--- config.mk ---
export PLATFORM = asap7
export DESIGN_NAME = regfile_mp
export DESIGN_NICKNAME = d
export VERILOG_FILES = /design/src/rtl/regfile_pkg.sv /design/src/rtl/regfile_scoreboard.sv /design/src/rtl/regfile_mp.sv
export SDC_FILE = /design/constraint.sdc
export NUM_CORES = 2
export LEC_CHECK = 0
export BUFFER_PORTS_ARGS = -buffer_cell BUFx2_ASAP7_75t_R
export CORE_MARGIN = 1
export CORE_UTILIZATION = 51
export CORNER = BC
export DETAILED_ROUTE_END_ITERATION = 10
export PLACE_DENSITY = 0.73
export SLEW_MARGIN = 20
export SYNTH_ARGS = -nofsm -noshare
export SYNTH_HDL_FRONTEND = slang
export SYNTH_SLANG_ARGS = --single-unit
--- constraint.sdc ---
# times in ps, capacitances in fF
create_clock -name clock -period 320 [get_ports clock]
set_input_delay 64 -clock clock [delete_from_list [all_inputs] [get_ports clock]]
set_output_delay 64 -clock clock [all_outputs]
set_load 10 [all_outputs]
--- src/rtl/regfile_pkg.sv ---
// ---------------------------------------------------------------------------
// regfile_pkg
//   Shared constants and helpers for the multi-port register file.
//   - DEFAULT_* : default geometry of the register file
//   - ZERO_REG  : index of the hardwired-zero register
//   - clog2()   : address width for a given depth (usable in parameters)
// ---------------------------------------------------------------------------
package regfile_pkg;

    localparam int DEFAULT_WIDTH  = 32;
    localparam int DEFAULT_DEPTH  = 32;
    localparam int DEFAULT_NUM_RD = 2;
    localparam int DEFAULT_NUM_WR = 1;
    localparam int ZERO_REG       = 0;

    // Smallest n such that 2**n >= value (value >= 1).
    function automatic int clog2(input int value);
        int res;
        res = 0;
        for (int i = 0; i < 31; i++) begin
            if ((1 << i) < value) begin
                res = i + 1;
            end
        end
        return res;
    endfunction

endpackage

--- src/rtl/regfile_scoreboard.sv ---
// ---------------------------------------------------------------------------
// regfile_scoreboard
//   Per-register busy bits used by the issue stage to detect operands that
//   are still waiting for a writeback.
//
//   Ports
//     clock           in  rising-edge clock
//     ctrl_reset_n    in  asynchronous active-low reset (clears all busy bits)
//     ctrl_writeEn    in  per-write-port enable   (NUM_WR)
//     ctrl_writeReg   in  write addresses         (NUM_WR*AW)
//     ctrl_reserveEn  in  mark ctrl_reserveReg busy
//     ctrl_reserveReg in  register to reserve     (AW)
//     ctrl_readReg    in  read addresses          (NUM_RD*AW)
//     status_busy     out busy bit per read port  (NUM_RD), combinational
//     status_anyBusy  out OR of all stored busy bits
//
//   Build option: WR_BYPASS_EN -- a read port whose register is being
//   written this cycle (and not re-reserved) reports not-busy, matching the
//   bypassed read data.
// ---------------------------------------------------------------------------
module regfile_scoreboard
    import regfile_pkg::*;
#(
    parameter int DEPTH  = DEFAULT_DEPTH,
    parameter int NUM_WR = DEFAULT_NUM_WR,
    parameter int NUM_RD = DEFAULT_NUM_RD,
    localparam int AW    = clog2(DEPTH)
) (
    input  logic                 clock,
    input  logic                 ctrl_reset_n,
    input  logic [NUM_WR-1:0]    ctrl_writeEn,
    input  logic [NUM_WR*AW-1:0] ctrl_writeReg,
    input  logic                 ctrl_reserveEn,
    input  logic [AW-1:0]        ctrl_reserveReg,
    input  logic [NUM_RD*AW-1:0] ctrl_readReg,
    output logic [NUM_RD-1:0]    status_busy,
    output logic                 status_anyBusy
);

    logic [DEPTH-1:0] busy_q;
    logic [DEPTH-1:0] busy_d;

    // Writes clear first, then a reserve sets: a reserve in the same cycle
    // as the write names a newer producer, so it must win.
    always_comb begin
        busy_d = busy_q;
        for (int p = 0; p < NUM_WR; p++) begin
            if (ctrl_writeEn[p]) begin
                busy_d[ctrl_writeReg[p*AW +: AW]] = 1'b0;
            end
        end
        if (ctrl_reserveEn) begin
            busy_d[ctrl_reserveReg] = 1'b1;
        end
        busy_d[ZERO_REG] = 1'b0;
    end

    always_ff @(posedge clock or negedge ctrl_reset_n) begin
        if (!ctrl_reset_n) begin
            busy_q <= '0;
        end else begin
            busy_q <= busy_d;
        end
    end

    always_comb begin
        status_busy = '0;
        for (int r = 0; r < NUM_RD; r++) begin
            logic [AW-1:0] ra;
            logic          b;
            ra = ctrl_readReg[r*AW +: AW];
            b  = busy_q[ra];
`ifdef WR_BYPASS_EN
            begin
                logic written;
                written = 1'b0;
                for (int p = 0; p < NUM_WR; p++) begin
                    if (ctrl_writeEn[p] && (ctrl_writeReg[p*AW +: AW] == ra)) begin
                        written = 1'b1;
                    end
                end
                // The reader sees the bypassed value, so the operand is ready
                // unless this same cycle also re-reserves the register.
                if (written && !(ctrl_reserveEn && (ctrl_reserveReg == ra))) begin
                    b = 1'b0;
                end
            end
`endif
            status_busy[r] = b;
        end
    end

    assign status_anyBusy = |busy_q;

endmodule

--- src/rtl/regfile_mp.sv ---
// ---------------------------------------------------------------------------
// regfile_mp
//   Parametrised multi-port register file with register 0 hardwired to zero
//   and a per-register busy scoreboard. Sits between decode (read/reserve)
//   and writeback (write).
//
//   Ports
//     clock           in  rising-edge clock
//     ctrl_reset_n    in  asynchronous active-low reset (data and busy -> 0)
//     ctrl_writeEn    in  per-port write enable          (NUM_WR)
//     ctrl_writeReg   in  write addresses, port p at [p*AW +: AW]
//     data_writeReg   in  write data, port p at [p*WIDTH +: WIDTH]
//     ctrl_readReg    in  read addresses                 (NUM_RD*AW)
//     data_readReg    out read data, combinational       (NUM_RD*WIDTH)
//     ctrl_reserveEn  in  mark ctrl_reserveReg busy
//     ctrl_reserveReg in  register to reserve            (AW)
//     status_busy     out busy bit of the register on each read port
//     status_anyBusy  out OR of all busy bits
//
//   Build option: WR_BYPASS_EN -- a read of a register being written in the
//   same cycle returns the incoming write data (winning port on a collision).
//   Without it the read returns the stored value; the new value is visible
//   from the cycle after the edge.
// ---------------------------------------------------------------------------
module regfile_mp
    import regfile_pkg::*;
#(
    parameter int WIDTH  = DEFAULT_WIDTH,
    parameter int DEPTH  = DEFAULT_DEPTH,
    parameter int NUM_RD = DEFAULT_NUM_RD,
    parameter int NUM_WR = DEFAULT_NUM_WR,
    localparam int AW    = clog2(DEPTH)
) (
    input  logic                    clock,
    input  logic                    ctrl_reset_n,
    input  logic [NUM_WR-1:0]       ctrl_writeEn,
    input  logic [NUM_WR*AW-1:0]    ctrl_writeReg,
    input  logic [NUM_WR*WIDTH-1:0] data_writeReg,
    input  logic [NUM_RD*AW-1:0]    ctrl_readReg,
    output logic [NUM_RD*WIDTH-1:0] data_readReg,
    input  logic                    ctrl_reserveEn,
    input  logic [AW-1:0]           ctrl_reserveReg,
    output logic [NUM_RD-1:0]       status_busy,
    output logic                    status_anyBusy
);

    logic [WIDTH-1:0] mem_q [DEPTH];
    logic [WIDTH-1:0] mem_d [DEPTH];

    // Ports are applied in ascending order so the highest-numbered port wins
    // an address collision. Register 0 is never updated and stays at its
    // reset value of zero.
    always_comb begin
        mem_d = mem_q;
        for (int p = 0; p < NUM_WR; p++) begin
            if (ctrl_writeEn[p] && (ctrl_writeReg[p*AW +: AW] != AW'(ZERO_REG))) begin
                mem_d[ctrl_writeReg[p*AW +: AW]] = data_writeReg[p*WIDTH +: WIDTH];
            end
        end
    end

    always_ff @(posedge clock or negedge ctrl_reset_n) begin
        if (!ctrl_reset_n) begin
            for (int i = 0; i < DEPTH; i++) begin
                mem_q[i] <= '0;
            end
        end else begin
            mem_q <= mem_d;
        end
    end

    always_comb begin
        data_readReg = '0;
        for (int r = 0; r < NUM_RD; r++) begin
            logic [AW-1:0]    ra;
            logic [WIDTH-1:0] val;
            ra  = ctrl_readReg[r*AW +: AW];
            val = mem_q[ra];
`ifdef WR_BYPASS_EN
            // Same ascending order as the write path so the bypass returns
            // the winning port's data.
            for (int p = 0; p < NUM_WR; p++) begin
                if (ctrl_writeEn[p] && (ctrl_writeReg[p*AW +: AW] == ra)) begin
                    val = data_writeReg[p*WIDTH +: WIDTH];
                end
            end
`endif
            if (ra == AW'(ZERO_REG)) begin
                val = '0;
            end
            data_readReg[r*WIDTH +: WIDTH] = val;
        end
    end

    regfile_scoreboard #(
        .DEPTH  (DEPTH),
        .NUM_WR (NUM_WR),
        .NUM_RD (NUM_RD)
    ) u_scoreboard (
        .clock           (clock),
        .ctrl_reset_n    (ctrl_reset_n),
        .ctrl_writeEn    (ctrl_writeEn),
        .ctrl_writeReg   (ctrl_writeReg),
        .ctrl_reserveEn  (ctrl_reserveEn),
        .ctrl_reserveReg (ctrl_reserveReg),
        .ctrl_readReg    (ctrl_readReg),
        .status_busy     (status_busy),
        .status_anyBusy  (status_anyBusy)
    );

endmodule

* After elaboration in Yosys (flattened, before gate mapping)
Cells that the tools add are included.
Operators by class: bitwise operators 6, equality and inequality tests 0, shifts and indexed selects 0, divide/modulo/power cells 0, multiplexer cells 21, multiply operators 0, reduce and logical (&&, ||, !) cells 8, add/sub/neg operators 0, order comparisons 10
Operators by type and width (number):
- $bwmux 1024 | 1
- $bmux 32 s5 | 2
- $mux 32 | 9
- $demux 32 s5 | 1
- $and 32x32->32 | 1
- $not 32->32 | 1
- $or 32x32->32 | 1
- $reduce_or 31->1 | 1
- $lt 5x6->1 const B | 4
- $ge 6x6->1 const B | 3
- $not 5->6 | 3
- $bmux 1 s5 | 2
- $demux 1 s5 | 2
- $ge 5x1->1 const B | 2
- $logic_not 5->1 | 2
- $lt 6x1->1 const B | 1
- $reduce_bool 5->1 | 1
- $logic_and 1x1->1 | 4
- $mux 1 | 4
Storage, ports and cells: RAM bits 0, logic and storage cells 78, flip-flop bits (word level) 1055, latch bits 0, memories 0, ROM bits 0

* Logic depth before layout (Yosys ltp)
depth in word-level cells 9, depth in mapped cells 10, mapped depth without buffers 6

* Modules after synthesis
A second synthesis with hierarchy kept.
Unflattened totals: cell total of the unflattened synthesis 7142, area total of the unflattened synthesis 948.589 µm²
By module, submodules not included:
- regfile_mp | instances 1, cells each 6870, seq. area each 376.047 µm², area an instance 914.924 µm²
- regfile_scoreboard | instances 1, cells each 272, seq. area each 11.751 µm², area an instance 33.665 µm²

* Worst setup path before layout
No wires, ideal clock.
kind input-to-output, from input ctrl_readReg[6], to output status_busy[1], slack 11.1 ps, arrival time 244.9 ps, stages on the path 9, cell sequence BUFx3 > BUFx6f > BUFx6f > BUFx6f > BUFx3 > OA211x2 > AO21x1 > AO21x1 > AO32x1
Between the ends: cells in the longest elaborated chain, start to end 2
Ends and longest elaborated chain:
- start, declared | RTL line regfile_mp.sv:39 | input logic [NUM_RD*AW-1:0] ctrl_readReg,
- $bmux 1 s5 | RTL line regfile_scoreboard.sv:72 | b = busy_q[ra];
- $mux 1 (not written as such) | RTL line regfile_scoreboard.sv:72
- end, declared | RTL line regfile_mp.sv:43 | output logic [NUM_RD-1:0] status_busy,
No other way between the ends. The select of a mux whose other input is x is not followed.

* Worst setup path after layout
from input ctrl_readReg[1], to output data_readReg[4]
Between the ends: cells in the longest elaborated chain, start to end 5, elaborated cells between the ends (all ways) 6, those cells by class mux (4); bitwise (1); reduce/logical (1)
Ends and longest elaborated chain:
- $not 5->6 (not written as such) | RTL line regfile_mp.sv:78 | val = mem_q[ra];
- $bmux 32 s5 | RTL line regfile_mp.sv:78
- $mux 32 (not written as such) (2 in series) | RTL line regfile_mp.sv:78
- $mux 32 * | RTL line regfile_mp.sv:88 | if (ra == AW'(ZERO_REG)) begin
- end, declared | RTL line regfile_mp.sv:40 | output logic [NUM_RD*WIDTH-1:0] data_readReg,
Every way passes the cells marked *; elsewhere a longest branch is shown, timed or not. The select of a mux whose other input is x is not followed.

==> results.json <==
{
  "cts.clk_slew.worst_paths_ps": 22,
  "slew_headroom": 0.448,
  "numPortBuffers": 122,
  "multiInputGateArea_um2": 477,
  "wl_m2_um": 8510,
  "vias": 77300,
  "drv_slew": 0,
  "yosys.area_share.adder": 0,
  "synth_comb_area_leader": "compound AO/OA/AOI/OAI gates",
  "route.m3.wl_um": 14400,
  "syn-mean-instance-area_um2": 0.132,
  "maxCapViolCount": 0,
  "cts_tree": "done",
  "grt_usage": 0.167,
  "area_delta_synth_final_pct": 16.4,
  "cts_buffers": 53,
  "cp-start-kind": "input pin",
  "stdcell_count": 8943,
  "tightest_slew_ps": 177,
  "grt_pass1_vias": 64800,
  "core_um2": 1830,
  "outcome": "complete, but fails checks",
  "drc": 0,
  "crit_required_ps": 256,
  "synth_seq_area_share": 0.414,
  "placementRows": 158,
  "gp_congestion": 0.623,
  "post_drt_wl_per_cell_um": 3.30,
  "synthArstFlopShare": 1.00,
  "layout_commonest_cell": "AO21x1",
  "place_area_um2": 1020,
  "worstSetupEndpointType": "output port",
  "ys_types": 30,
  "final_area_um2": 1090,
  "die_height_um": 44.9,
  "fillers": 9047,
  "path_max_fanout": 7,
  "fmaxAchievable_ghz": 2.75,
  "dieArea_um2": 2010,
  "wl_um": 29500,
  "setup_tns_ps": -2029,
  "grt-ovfl-total": 0,
  "finalNetCount": 8561,
  "drt_iter0_drc": 2745,
  "antenna_left": 0,
  "violations": "negative setup slack",
  "period_minus_slack_ps": 364,
  "synth-compound-area-share": 0.276,
  "h-tree-depth": 2,
  "clkLatencyLatePin_ps": 79,
  "final_util": 0.597,
  "antenna_cells": 0,
  "ys.warnings.count": 1,
  "synthSimpleGateAreaFrac": 0.231,
  "fin_crit_sh": 1.14,
  "synthFlopType": "DFFASRHQNx1",
  "cts_sinks": 1023,
  "drt-pass1-iter-count": 5,
  "setup_viol": 67,
  "synth-xor-area-share": 0,
  "vias_per_cell": 8.65,
  "final_cell_mix": "AO21x1 (1333), NOR2x1 (1031), DFFASRHQNx1 (1023), TIEHIx1 (1023), OA211x2 (712)",
  "root_buffer": "BUFx16f",
  "syn_inst": 7124,
  "clock_skew_ps": 0,
  "final_hold_viol_count": 0,
  "hold_path.class": "in -> reg",
  "ys_ff_latch": 1023,
  "die_w_um": 44.9,
  "crit_type": "in -> out",
  "arrival_ps": 300,
  "grt_pass1_wl_um": 41100,
  "clock_path_buffers": 3,
  "ff_latch_area_um2": 388,
  "cellLeakagePower_nw": 590,
  "power_density_nw_per_um2": 16200,
  "placed_cells": 8569,
  "io_pins": 123,
  "rsz0062_at_grt": "yes",
  "final_layout_size_suffix_gt1_frac": 0.277,
  "initial_core_util": 0.513,
  "peakVddDrop_mv": 12.7,
  "hpwlAfterDp_um": 19800,
  "holdWs_ps": 13.0,
  "grt_max_degree": 59,
  "setup_slack_ps": -43.7,
  "syn_area_um2": 938,
  "m4RoutedLength_um": 5460
}
final timing paths:
check                                       start                      end  slack, ps  cells past startpoint
max                               ctrl_readReg[1]          data_readReg[4]        -44                     11
min reg2reg                u_scoreboard.busy_q[8]   u_scoreboard.busy_q[8]         42                      1
max reg2reg                            mem_q[691]               mem_q[691]        204                      4
min                            ctrl_reserveReg[2]  u_scoreboard.busy_q[18]         13                      3
min in group asynchronous            ctrl_reset_n               mem_q[470]         27                      3
max in group asynchronous            ctrl_reset_n               mem_q[287]        173                      4
timing repair:
action,CTS,global route
setup buffers,151,93
gates cloned,9,24
hold endpoints to repair,27,0
gates resized for setup,308,195
setup endpoints to repair,67,67
hold buffers,4,0
pin swaps,185,123
worst max-delay path, stage by stage:
cell	delay [ps]
BUFx12f	10
BUFx6f	21
NOR2x2	11
BUFx6f	16
BUFx12f	15
BUFx12f	14
OA211x2	30
AO21x1	19
OR3x1	22
OA211x2	33
BUFx6f	19
stage by stage:
step / setup slack (ps) / power [W]
2_1_floorplan: 11.1 / 0.0119
3_3_place_gp: -49.5 / 0.0127
3_5_place_dp: -50.5 / 0.0128
4_1_cts: -46.1 / 0.0174
5_1_grt: -45.8 / 0.0180
6_report: -43.7 / 0.0177
registers in the layout, indices dropped and copies added (netlist names):
name	count
mem_q	992
u_scoreboard.busy_q	31
power by group:
part           switching [W]  leakage, nW  internal (W)
clock network        0.00179         28.9       0.00258
registers            0.00125          124       0.00602
logic                0.00268          437       0.00334
total                0.00572          590        0.0119
layout make-up:
cell class | instances | area share
multi-input combinational | 4939 | 0.438
sequential | 1023 | 0.355
timing repair buffer | 1029 | 0.111
tie | 1023 | 0.0410
clock buffer | 82 | 0.0252
inverter | 436 | 0.0179
tap | 396 | 0.0106
clock inverter | 15 | 0.00140
kinds of logic (layout without fill, tap and decap cells):
| family | Yosys count | count (layout) |
|---|---|---|
| AOI/OAI and AO/OA | 2470 | 2470 |
| buffers and inverters | 1161 | 1562 |
| DFF | 1023 | 1023 |
| other | 1 | 1023 |
| and+or+nand+nor | 2469 | 2469 |
per-layer routing:
layer / global-route usage / vias to the layer above / share of wire
M2: 0.382 / 42800 / 0.29
M3: 0.343 / 7930 / 0.49
M4: 0.0541 / 665 / 0.19
M1: - / 26000 / -
M7: 0 / - / 0
M5: 0.0387 / 12 / 0.037
M6: 0 / 0 / 0.00037
cells in the mapped netlist, types with 31 or more instances:
library cell / count / area, um2
AO21x1: 1333 / 117
NOR2x1: 1039 / 90.9
DFFASRHQNx1: 1023 / 388
OA211x2: 712 / 83.0
NAND2x1: 651 / 56.9
BUFx2: 617 / 45.0
INVx1: 432 / 18.9
OR3x1: 318 / 27.8
AND2x2: 195 / 17.1
OR2x2: 146 / 12.8
OA21x2: 131 / 13.4
AOI211x1: 130 / 22.7
AND3x1: 97 / 8.49
BUFx3: 84 / 7.35
AO221x1: 79 / 11.5
OAI22x1: 31 / 4.52
(Power assumes the default switching activity.)
